### src/rtl/cam_pixel_capture.sv
// cam_pixel_capture: OV7670 capture front end in the camera pixel-clock domain.
// Registers VSYNC/HREF/D, assembles RGB444 pixels from byte pairs and writes
// them into the frame BRAM at addr = y*H_PIXELS + x, one write per pixel.
// Optional feature macro: CAM_LINE_CHECK_EN. When defined, each captured line
// is checked for exactly H_PIXELS pixels and o_line_err latches any mismatch.
// When undefined, o_line_err is tied to 0.
// Handshake: there is no back-pressure. o_pix_wr is a single-cycle strobe, and
// o_pix_addr/o_pix_data are valid in that cycle and hold otherwise.
module cam_pixel_capture #(
  parameter int H_PIXELS    = 640,
  parameter int V_LINES     = 480,
  parameter int SKIP_FRAMES = 2    // 0..255
) (
  input  logic        i_pclk,
  input  logic        i_rstn_pclk,
  input  logic        i_cam_vsync,
  input  logic        i_cam_href,
  input  logic [7:0]  i_cam_data,
  output logic        o_pix_wr,
  output logic [18:0] o_pix_addr,
  output logic [11:0] o_pix_data,
  output logic        o_frame_done,
  output logic        o_capturing,
  output logic        o_line_err
);

  typedef enum logic [1:0] {ST_SKIP, ST_IDLE, ST_CAPTURE} state_t;

  localparam logic [18:0] MAX_ADDR  = 19'(H_PIXELS * V_LINES - 1);
  localparam logic [7:0]  SKIP_LAST = 8'(SKIP_FRAMES - 1);
  localparam state_t      RST_STATE = (SKIP_FRAMES == 0) ? ST_IDLE : ST_SKIP;

  logic        vsync_r_q, vsync_r_d;
  logic        vsync_rr_q, vsync_rr_d;
  logic        href_r_q, href_r_d;
  logic [7:0]  data_r_q, data_r_d;
  state_t      state_q, state_d;
  logic [7:0]  skip_cnt_q, skip_cnt_d;
  logic        phase_q, phase_d;
  logic [3:0]  red_q, red_d;
  logic [18:0] addr_cnt_q, addr_cnt_d;
  logic        full_q, full_d;
  logic        pix_wr_q, pix_wr_d;
  logic [18:0] pix_addr_q, pix_addr_d;
  logic [11:0] pix_data_q, pix_data_d;
  logic        frame_done_q, frame_done_d;
  logic        capturing_q, capturing_d;
  logic        vsync_rise, vsync_fall;

  assign vsync_rise = vsync_r_q & ~vsync_rr_q;
  assign vsync_fall = ~vsync_r_q & vsync_rr_q;

  // Next-state logic: input stage, skip counting, byte pairing and addressing.
  always_comb begin
    vsync_r_d    = i_cam_vsync;
    vsync_rr_d   = vsync_r_q;
    href_r_d     = i_cam_href;
    data_r_d     = i_cam_data;
    state_d      = state_q;
    skip_cnt_d   = skip_cnt_q;
    phase_d      = phase_q;
    red_d        = red_q;
    addr_cnt_d   = addr_cnt_q;
    full_d       = full_q;
    pix_wr_d     = 1'b0;
    pix_addr_d   = pix_addr_q;
    pix_data_d   = pix_data_q;
    frame_done_d = 1'b0;
    case (state_q)
      ST_SKIP: begin
        if (vsync_rise) begin
          if (skip_cnt_q == SKIP_LAST) state_d = ST_IDLE;
          else skip_cnt_d = skip_cnt_q + 8'd1;
        end
      end
      ST_IDLE: begin
        if (vsync_fall) begin
          addr_cnt_d = '0;
          full_d     = 1'b0;
          phase_d    = 1'b0;
          state_d    = ST_CAPTURE;
        end
      end
      ST_CAPTURE: begin
        // A VSYNC rise ends the frame and discards any byte seen with it.
        if (vsync_rise) begin
          frame_done_d = 1'b1;
          phase_d      = 1'b0;
          state_d      = ST_IDLE;
        end else if (href_r_q) begin
          phase_d = ~phase_q;
          if (!phase_q) begin
            red_d = data_r_q[3:0];
          end else if (!full_q) begin
            pix_wr_d   = 1'b1;
            pix_addr_d = addr_cnt_q;
            pix_data_d = {red_q, data_r_q};
            // No wrap: the last address seals the frame until the next start.
            if (addr_cnt_q == MAX_ADDR) full_d = 1'b1;
            else addr_cnt_d = addr_cnt_q + 19'd1;
          end
        end else begin
          phase_d = 1'b0;
        end
      end
      default: state_d = RST_STATE;
    endcase
    capturing_d = (state_d == ST_CAPTURE);
  end

  // State and output registers.
  always_ff @(posedge i_pclk or negedge i_rstn_pclk) begin
    if (!i_rstn_pclk) begin
      vsync_r_q    <= 1'b0;
      vsync_rr_q   <= 1'b0;
      href_r_q     <= 1'b0;
      data_r_q     <= '0;
      state_q      <= RST_STATE;
      skip_cnt_q   <= '0;
      phase_q      <= 1'b0;
      red_q        <= '0;
      addr_cnt_q   <= '0;
      full_q       <= 1'b0;
      pix_wr_q     <= 1'b0;
      pix_addr_q   <= '0;
      pix_data_q   <= '0;
      frame_done_q <= 1'b0;
      capturing_q  <= 1'b0;
    end else begin
      vsync_r_q    <= vsync_r_d;
      vsync_rr_q   <= vsync_rr_d;
      href_r_q     <= href_r_d;
      data_r_q     <= data_r_d;
      state_q      <= state_d;
      skip_cnt_q   <= skip_cnt_d;
      phase_q      <= phase_d;
      red_q        <= red_d;
      addr_cnt_q   <= addr_cnt_d;
      full_q       <= full_d;
      pix_wr_q     <= pix_wr_d;
      pix_addr_q   <= pix_addr_d;
      pix_data_q   <= pix_data_d;
      frame_done_q <= frame_done_d;
      capturing_q  <= capturing_d;
    end
  end

  assign o_pix_wr     = pix_wr_q;
  assign o_pix_addr   = pix_addr_q;
  assign o_pix_data   = pix_data_q;
  assign o_frame_done = frame_done_q;
  assign o_capturing  = capturing_q;

`ifdef CAM_LINE_CHECK_EN
  localparam logic [15:0] LINE_LEN = 16'(H_PIXELS);

  logic        href_rr_q, href_rr_d;
  logic [15:0] line_cnt_q, line_cnt_d;
  logic        line_err_q, line_err_d;
  logic        pix_seen;

  // Every completed byte pair in a line counts, even past the end of the frame.
  assign pix_seen = (state_q == ST_CAPTURE) & href_r_q & phase_q & ~vsync_rise;

  // Per-line pixel count, judged at the HREF falling edge.
  always_comb begin
    href_rr_d  = href_r_q;
    line_cnt_d = line_cnt_q;
    line_err_d = line_err_q;
    if (href_r_q && !href_rr_q) line_cnt_d = '0;
    else if (pix_seen) line_cnt_d = line_cnt_q + 16'd1;
    if (!href_r_q && href_rr_q && (state_q == ST_CAPTURE) && (line_cnt_q != LINE_LEN))
      line_err_d = 1'b1;
  end

  // Line-check registers; the error is sticky until reset.
  always_ff @(posedge i_pclk or negedge i_rstn_pclk) begin
    if (!i_rstn_pclk) begin
      href_rr_q  <= 1'b0;
      line_cnt_q <= '0;
      line_err_q <= 1'b0;
    end else begin
      href_rr_q  <= href_rr_d;
      line_cnt_q <= line_cnt_d;
      line_err_q <= line_err_d;
    end
  end

  assign o_line_err = line_err_q;
`else
  assign o_line_err = 1'b0;
`endif

endmodule

### config.mk
export PLATFORM = asap7
export DESIGN_NAME = cam_pixel_capture
export DESIGN_NICKNAME = d
export VERILOG_FILES = /design/src/rtl/cam_pixel_capture.sv
export SDC_FILE = /design/constraint.sdc
export NUM_CORES = 1
export LEC_CHECK = 0
export BUFFER_PORTS_ARGS = -buffer_cell BUFx2_ASAP7_75t_R
export CAP_MARGIN = 0
export CORE_ASPECT_RATIO = 1.4
export CORE_MARGIN = 1
export CORE_UTILIZATION = 40
export CORNER = BC
export CTS_CLUSTER_DIAMETER = 30
export DETAILED_ROUTE_END_ITERATION = 8
export PLACE_DENSITY = 0.63
export REMOVE_ABC_BUFFERS = 1
export SYNTH_ARGS = -nofsm -noshare
export SYNTH_HDL_FRONTEND = slang
export SYNTH_SLANG_ARGS = --single-unit
### constraint.sdc
# times in ps, capacitances in fF
create_clock -name i_pclk -period 418 [get_ports i_pclk]
set_input_delay 0 -clock i_pclk [delete_from_list [all_inputs] [get_ports i_pclk]]
set_output_delay 0 -clock i_pclk [all_outputs]
set_load 3 [all_outputs]
==> impl_metrics.py, run 1 <==
metrics = {
    "sta": {
        "worst_slew_pin_slew_ps": 139.0,
        "setup_viol": 0,
        "timing.final.crit_share_pct": 79.45,
        "whs_ps": -0.5567,
        "fmax_ghz": 3.011,
        "fin_crit_ps": 332.1,
        "finalMaxSlewViolations": 0,
        "finalHoldViolCount": 5,
        "tns_ps": 0,
        "skew_ps": 3.240,
        "relSlewSlack_pct": 56.56,
        "rsz0062_at_grt": "no",
    },
    "die": {
        "fp.dieArea_um2": 183.0,
        "core_area_um2": 130.5,
        "ioPinCount": 47,
        "die_w_um": 11.72,
        "initial_core_util_pct": 40.57,
        "rows": 50,
        "dieHeight_um": 15.61,
    },
    "layout": {
        "finalNonFillerCells": 612,
        "drive_gt1_share_pct": 36.52,
        "nFillCells": 673,
        "nNetsFinal": 519,
        "final_area_um2": 66.69,
        "n_antenna_cell": 0,
        "areaGrowthSynthToFinish_pct": 25.97,
    },
    "worst_hold_path": {
        "min_path_type": "input port to async pin",
    },
    "logic_synthesis": {
        "synth_area_per_cell_um2": 0.1557,
        "netlist_area_um2": 52.94,
        "ys_types": 30,
        "synth_area_leaders": "DFFASRHQNx1, OA21x2, NAND2x1",
        "synthCells": 340,
        "yosysWarnings": 1,
        "synth_xor_area_share_pct": 1.515,
        "yosysTopAreaCell": "DFFASRHQNx1",
        "synth-seq-area-share_pct": 56.57,
        "synth_top_area_share_pct": 56.57,
        "async_reset_ff_share_pct": 100.0,
        "synth-simple-area-share_pct": 16.74,
        "synthAdderAreaFrac_pct": 0,
        "synthMostInstantiatedCell": "DFFASRHQNx1",
        "synth-compound-area-share_pct": 17.10,
        "synth-seq-cells": 79,
        "ys_top_cells_by_count": "DFFASRHQNx1, INVx1, OA21x2, NAND2x1",
        "ys.flop_type": "DFFASRHQNx1",
        "synth_comb_area_leader": "compound AO/OA/AOI/OAI gates",
    },
    "clock_network": {
        "clk_path_buf_depth": 2,
        "cts_resized": 0,
        "cts.clk_slew.worst_paths_ps": 19,
        "htreeDepth": 3,
        "cts_root_buf": "BUFx4",
        "cts_made_buffers": 9,
        "clk_latency_ps": 47,
        "cts_tree": "built",
        "clock_sinks": 79,
    },
    "detailed_routing": {
        "wl_m2_um": 324,
        "finalWirelength_um": 902,
        "dr.pass1.iters": 4,
        "route.m3.wl_um": 487,
        "wl_per_cell_um": 1.474,
        "drt-initial-drc-count": 78,
        "drc_errors": 0,
        "ant_nets": 0,
        "m4_length_um": 52,
        "viasPerCell": 5.701,
        "vias": 3489,
    },
    "critical_path": {
        "cp_num_buf_inv": 0,
        "arrival_ps": 375,
        "path_cells": "OR4x1 -> OR4x1 -> OR5x1 -> NAND2x1 -> OA21x2 -> OAI21x1",
        "path_common_cell": "OR4x1",
        "end_kind": "flip-flop",
        "start_kind": "flip-flop",
        "cp_slowest_cell": "DFFASRHQNx1",
        "cp.required_ps": 460,
        "path_delay_family": "simple AND/OR/NAND/NOR gates",
        "crit_fanout": 20,
        "path_class": "flip-flop to flip-flop",
        "cpPeakStageDelay_ps": 66,
    },
    "placement": {
        "gp_congestion": 0.5194,
        "dpl.hpwl_um": 594.7,
        "placed_area_um2": 60.83,
        "io_buffers": 45,
        "dp.cells": 543,
    },
    "pwr": {
        "power_leakage_nw": 31.07,
        "power_w": 0.0009106,
        "ir_worst_vdd_mv": 3.521,
        "powerDensity_mw_per_mm2": 13650,
    },
    "global_routing": {
        "grt_usage_pct": 6.413,
        "grt_pass1_wl_mm": 1.523,
        "grt_max_degree": 44,
        "grt_overflow": 0,
        "grt_pass1_vias": 3358,
    },
    "status": {
        "violations": "negative hold slack",
        "run_status": "finished with violations",
    },
    "job": {
        "cap_viol_max_count": 0,
    },
}
==> worst reg2reg max path: cells and delay by family (launching register included) <==
kind | cells | stage delay, ps
AO/OA/AOI/OAI | 2 | 44
flip-flops | 1 | 66
AND/OR/NAND/NOR | 4 | 218
==> layout make-up <==
cell class | instances | area, um^2 | area share [%]
Tap cell | 100 | 2.916 | 4.373
Sequential cell | 79 | 29.95 | 44.91
Multi-Input combinational cell | 185 | 18.74 | 28.09
Clock buffer | 13 | 1.735 | 2.602
Tie cell | 80 | 3.499 | 5.247
Timing Repair Buffer | 100 | 7.319 | 10.98
Inverter | 52 | 2.274 | 3.411
Clock inverter | 3 | 0.2624 | 0.3935
==> placed cells by master, fill, tap and decap left out, drive strengths merged <==
cell type and count:
AND2 10, AND3 2, AND4 3, AND5 2, AO21 11, AO32 2
AOI21 12, AOI211 1, BUF 113, DFFASRHQN 79, INV 55, NAND2 39
NOR2 5, OA21 42, OA211 2, OAI21 15, OR2 3, OR3 16
OR4 12, OR5 3, TIEHI 79, TIELO 1, XOR2 5
==> worst paths after layout <==
| path | from | to | slack, ps | depth (start not counted) |
|---|---|---|---|---|
| hold / removal | i_rstn_pclk | addr_cnt_q[3] | -0.6 | 4 |
| hold reg to reg | red_q[0] | red_q[0] | 41 | 1 |
| setup reg to reg | addr_cnt_q[0] | addr_cnt_q[18] | 86 | 6 |
| setup / recovery | addr_cnt_q[0] | addr_cnt_q[18] | 86 | 6 |
| max in group asynchronous | i_rstn_pclk | vsync_rr_q | 372 | 4 |
| min in group i_pclk | i_cam_data[3] | data_r_q[3] | 8 | 6 |
==> power breakdown <==
group	total, W	leakage [nW]	internal, W	switching, W
logic	0.000321	21.0	0.000157	0.000164
clock network	0.000211	1.64	0.000110	0.000102
registers	0.000378	8.44	0.000334	0.0000446
==> flip-flops by register name, summed over array words and instances (netlist names) <==
| signal | flops |
|---|---|
| addr_cnt_q | 19 |
| data_r_q | 8 |
| full_q | 1 |
| href_r_q | 1 |
| o_capturing | 1 |
| o_frame_done | 1 |
| o_pix_addr | 19 |
| o_pix_data | 12 |
| o_pix_wr | 1 |
| phase_q | 1 |
| red_q | 4 |
| skip_cnt_q | 8 |
| state_q | 1 |
| vsync_r_q | 1 |
| vsync_rr_q | 1 |
==> what timing repair did <==
item | 4_1_cts | 5_1_grt
hold endpoints to repair | 50 | 0
setup buffers | 0 | 0
hold buffers | 53 | 0
==> cells by family (layout without fill, tap and decap cells) <==
kind of cell	after synthesis	count (layout)
DFF	79	79
and+or+nand+nor	95	95
xor gates and xnor gates	5	5
buffers and inverters	74	168
other	2	80
AOI/OAI and AO/OA	85	85
==> per-stage QoR <==
step | worst slack (ps) | util [%]
2_1_floorplan | 5.097 | -
3_3_place_gp | 99.07 | 46.61
4_1_cts | 89.44 | 51.11
6_report | 85.90 | 51.11
5_1_grt | 79.10 | 51.11
3_5_place_dp | 93.41 | 46.61
==> metal layers <==
layer / share of wire [%] / up-vias / GRT usage (%)
M2: 36 / 1936 / 13.16
M5: 4.1 / 3 / 2.586
M3: 54 / 149 / 13.52
M4: 5.8 / 43 / 2.071
M6: 0 / 2 / 0
M7: 0 / - / 0
M1: - / 1356 / -
(Power assumes the default switching activity.)
==> run 2, diff against run 1 <==
==> constraint.sdc (replaced) <==
# times in ps, capacitances in fF
create_clock -name i_pclk -period 310 [get_ports i_pclk]
set_input_delay 0 -clock i_pclk [delete_from_list [all_inputs] [get_ports i_pclk]]
set_output_delay 0 -clock i_pclk [all_outputs]
set_load 3 [all_outputs]
==> run 2 against run 1 <==
Effect of this change: the flow now finishes without violations; clock-buffer cell count is 1 lower; worst setup slack got worse by 41 ps; sequential power rose by 33%; via count increased by 0.23%; non-clock buffer count up 7; clock power rose by 22%; utilization increased by 0.41 points; sequential share of layout area decreased by 0.36 points; clock skew grew 0.32 ps.
==> impl_metrics.py, run 2 (synthesized netlist as in run 1, its figures left out) <==
metrics = {
    "status": {
        "run_status": "finished clean",
    },
    "layout": {
        "n_antenna_cell": 0,
        "final_cell_mix": "BUFx2, DFFASRHQNx1, TIEHIx1, INVx1, OA21x2",
        "areaGrowthSynthToFinish_pct": 26.99,
        "drive_gt1_share_pct": 37.38,
        "utilization_pct": 51.52,
        "nNetsFinal": 526,
        "layout_commonest_cell": "BUFx2",
    },
    "sta": {
        "rsz0062_at_grt": "no",
        "skew_ps": 3.556,
        "timing.final.crit_share_pct": 85.61,
        "fmax_ghz": 3.768,
        "tns_ps": 0,
        "finalHoldViolCount": 0,
        "relSlewSlack_pct": 62.67,
        "worst_slew_pin_slew_ps": 119.5,
        "finalMaxSlewViolations": 0,
        "fin_crit_ps": 265.4,
        "setup_viol": 0,
        "worst_slack_ps": 44.61,
    },
    "critical_path": {
        "path_class": "flip-flop to flip-flop",
        "crit_fanout": 12,
        "arrival_ps": 308,
        "end_kind": "flip-flop",
        "start_kind": "flip-flop",
        "cp.required_ps": 353,
    },
    "pwr": {
        "power_leakage_nw": 31.97,
        "p_seq_share_pct": 41.8,
        "switchingPower_w": 0.0004189,
        "powerDensity_mw_per_mm2": 17930,
        "swShare_pct": 34.74,
        "internal-power_w": 0.0007868,
        "pwr-share-clk_pct": 21.3,
        "ir_worst_vdd_mv": 4.314,
        "combPwrFrac_pct": 36.9,
    },
    "global_routing": {
        "grt_overflow": 0,
        "grt_pass1_wl_mm": 1.479,
        "grt_pass1_vias": 3342,
        "top_usage_layer": "M3",
        "grt_util_m2_pct": 11.91,
        "grt_usage_pct": 6.194,
        "grt_max_degree": 68,
        "m4_usage_pct": 2.093,
        "m3_usage_pct": 13.62,
    },
    "die": {
        "core_area_um2": 130.5,
        "die_w_um": 11.72,
        "fp.dieArea_um2": 183.0,
        "dieHeight_um": 15.61,
        "initial_core_util_pct": 40.57,
        "rows": 50,
        "ioPinCount": 47,
    },
    "clock_network": {
        "cts_root_buf": "BUFx4",
        "clk_latency_ps": 48,
        "cts.clk_slew.worst_paths_ps": 20,
        "cts_tree": "built",
        "cts_made_buffers": 9,
        "clk_path_buf_depth": 2,
        "htreeDepth": 3,
        "clock_sinks": 79,
    },
    "placement": {
        "gp_congestion": 0.5107,
        "dpl.hpwl_um": 577.4,
        "io_buffers": 45,
        "pre_cts_ws_ps": 51.54,
    },
    "detailed_routing": {
        "drt-initial-drc-count": 114,
        "dr.pass1.iters": 3,
        "viasPerCell": 5.649,
        "wl_per_cell_um": 1.426,
        "vias": 3497,
        "finalWirelength_um": 883,
        "drc_errors": 0,
        "ant_nets": 0,
    },
    "job": {
        "cap_viol_max_count": 0,
    },
    "worst_hold_path": {
        "min_path_type": "input port to async pin",
    },
}
-- run 2: path summary, 6_finish.rpt --
| check | startpoint | to | slack, ps | cells past startpoint |
|---|---|---|---|---|
| worst max-delay path | addr_cnt_q[9] | addr_cnt_q[12] | 45 | 7 |
| worst min-delay path | i_rstn_pclk | o_pix_addr[5] | 8 | 6 |
| worst max register to register | addr_cnt_q[9] | addr_cnt_q[12] | 45 | 7 |
| worst min register to register | red_q[3] | red_q[3] | 41 | 1 |
| max in group asynchronous | i_rstn_pclk | addr_cnt_q[18] | 240 | 7 |
| min in group i_pclk | i_cam_data[0] | data_r_q[0] | 9 | 6 |
-- run 2: metal layers --
layer,share of wire [%],wire (um)
M4,6.5,57
M5,3.9,34
M6,0,0
M2,35,310
M3,54,479
M7,0,0
-- run 2: power groups by stage --
stage	Sequential, W	Combinational (W)	Clock, W
floorplan	0.000514	0.000308	0
global placement	0.000513	0.000430	0
detailed placement	0.000514	0.000432	0
CTS	0.000505	0.000450	0.000260
global route	0.000509	0.000467	0.000271
finish	0.000504	0.000445	0.000257
-- run 2: per-stage QoR --
step	instances	hold slack (ps)	area, um^2	total power (W)
after global routing	619	3.724	67.23	0.001247
after global placement	548	1.063	61.44	0.0009432
final	619	8.204	67.23	0.001206
after floorplan	396	-16.90	54.44	0.0008218
after CTS	618	2.227	67.16	0.001215
after detailed placement	548	1.110	61.44	0.0009467
-- run 2: timing repair --
item / in CTS / in global routing
gates resized for setup: 0 / 0
setup buffers: 0 / 0
hold endpoints to repair: 89 / 2
hold buffers: 54 / 1
-- run 2: final cells by class --
type,instances,area (um^2)
well taps,100,2.916
inverters,52,2.274
clock inverters,4,0.3353
tie cells,80,3.499
multi-input cells,185,18.74
repair buffers,107,8.077
flip-flops and latches,79,29.95
fillers,711,63.26
clock buffers,12,1.443
-- run 2: critical path: stages (launching register included) --
cell and delay [ps]:
DFFASRHQNx1 62, OR3x1 28, OR4x1 29, OR5x1 49, NAND2x1 38, BUFx6f 24, OA21x2 18, NOR2x1 8
==> run 3, diff against run 2 <==
--- a/config.mk
+++ b/config.mk
@@ -14,6 +14,7 @@
 export CTS_CLUSTER_DIAMETER = 30
 export DETAILED_ROUTE_END_ITERATION = 8
 export PLACE_DENSITY = 0.63
+export RECOVER_POWER = 50
 export REMOVE_ABC_BUFFERS = 1
 export SYNTH_ARGS = -nofsm -noshare
 export SYNTH_HDL_FRONTEND = slang
==> run 3 against run 2 <==
Effect of this change: routed wire length down 0.11%; power about the same; fmax up 0.22%; via count down 0.57%; clock power about the same; global-route usage unchanged; largest power group unchanged; critical path type unchanged.
==> impl_metrics.py, run 3 (synthesized netlist as in run 1, its figures left out) <==
metrics = {
    "layout": {
        "nNetsFinal": 526,
        "n_antenna_cell": 0,
        "areaGrowthSynthToFinish_pct": 26.85,
        "final_area_um2": 67.16,
        "drive_gt1_share_pct": 37.38,
        "layout_commonest_cell": "BUFx2",
        "final_cell_mix": "BUFx2, DFFASRHQNx1, TIEHIx1, INVx1, OA21x2",
        "utilization_pct": 51.46,
    },
    "sta": {
        "timing.final.crit_share_pct": 85.42,
        "setup_viol": 0,
        "fin_crit_ps": 264.8,
        "finalHoldViolCount": 0,
        "rsz0062_at_grt": "no",
        "finalMaxSlewViolations": 0,
        "fmax_ghz": 3.776,
        "relSlewSlack_pct": 31.69,
        "whs_ps": 9.347,
        "worst_slew_pin_slew_ps": 218.6,
        "skew_ps": 3.556,
    },
    "clock_network": {
        "cts.clk_slew.worst_paths_ps": 20,
        "clk_path_buf_depth": 2,
        "clock_sinks": 79,
        "cts_made_buffers": 9,
        "cts_root_buf": "BUFx4",
        "htreeDepth": 3,
        "cts_tree": "built",
        "cts_resized": 0,
        "clk_latency_ps": 48,
    },
    "detailed_routing": {
        "vias": 3477,
        "drt-initial-drc-count": 106,
        "finalWirelength_um": 882,
        "wl_per_cell_um": 1.425,
        "m4_length_um": 55,
        "viasPerCell": 5.617,
        "drc_errors": 0,
        "wl_m2_um": 316,
        "route.m3.wl_um": 475,
        "ant_nets": 0,
        "dr.pass1.iters": 3,
    },
    "critical_path": {
        "end_kind": "flip-flop",
        "cp.required_ps": 352,
        "start_kind": "flip-flop",
        "rrSetupSlack_ps": 45,
        "arrival_ps": 307,
        "path_class": "flip-flop to flip-flop",
        "crit_fanout": 12,
    },
    "global_routing": {
        "grt_pass1_wl_mm": 1.479,
        "grt_overflow": 0,
        "grt_max_degree": 68,
        "grt_pass1_vias": 3342,
        "grt_usage_pct": 6.194,
    },
    "pwr": {
        "power_w": 0.001205,
        "ir_worst_vdd_mv": 4.316,
        "power_leakage_nw": 31.88,
        "powerDensity_mw_per_mm2": 17950,
    },
    "die": {
        "initial_core_util_pct": 40.57,
        "die_w_um": 11.72,
        "dieHeight_um": 15.61,
        "rows": 50,
        "ioPinCount": 47,
        "fp.dieArea_um2": 183.0,
        "core_area_um2": 130.5,
    },
    "worst_hold_path": {
        "min_path_type": "input port to flip-flop",
    },
    "job": {
        "cap_viol_max_count": 0,
    },
    "placement": {
        "gp_congestion": 0.5107,
        "dpl.hpwl_um": 577.4,
        "placed_area_um2": 61.44,
        "io_buffers": 45,
    },
    "status": {
        "run_status": "finished clean",
    },
}
-- run 3: path summary, 6_finish.rpt --
kind                          startpoint              to  cells after the start
min                        i_cam_data[0]     data_r_q[0]                      6
max reg2reg                addr_cnt_q[9]  addr_cnt_q[18]                      7
min in group asynchronous    i_rstn_pclk   addr_cnt_q[9]                      6
max                        addr_cnt_q[9]  addr_cnt_q[18]                      7
max in group asynchronous    i_rstn_pclk  addr_cnt_q[18]                      7
min reg2reg                     red_q[3]        red_q[3]                      1
-- run 3: cell type report --
cell class	instances	area, um^2
Clock buffer	12	1.443
Clock inverter	4	0.3353
Fill cell	712	63.34
Inverter	52	2.274
Multi-Input combinational cell	185	18.74
Sequential cell	79	29.95
Tap cell	100	2.916
Tie cell	80	3.499
Timing Repair Buffer	107	8.004
-- run 3: what timing repair did --
| item | 4_1_cts | 5_1_grt |
|---|---|---|
| endpoints found under the hold margin | 89 | 2 |
| hold buffers | 54 | 1 |
| setup buffers | 0 | 0 |
-- run 3: through the flow --
step                setup slack (ps)  setup TNS (ps)  instances
floorplan                     -102.9           -2236        396
global placement               53.96               0        548
detailed placement             51.54               0        548
CTS                            47.06               0        618
global route                   36.77               0        619
finish                         45.19               0        619
-- run 3: critical path: stages (launching register included) --
cell and delay (ps):
DFFASRHQNx1 62, OR3x1 28, OR4x1 29, OR5x1 49
NAND2x1 38, BUFx6f 24, OA21x2 19, OAI21x1 7
-- run 3: routing by layer --
layer	GRT usage, %	share of wire [%]	vias to the layer above
M7	0	0	-
M3	13.62	54	129
M4	2.093	6.2	40
M2	11.91	36	1938
M5	2.519	3.9	0
M6	0	0	0
M1	-	-	1370
-- run 3: power by group --
group | leakage, nW | internal, W | switching [W]
Sequential | 8.44 | 0.000450 | 0.0000534
Combinational | 22.1 | 0.000216 | 0.000229
Clock | 1.39 | 0.000121 | 0.000136
Total | 31.9 | 0.000787 | 0.000418
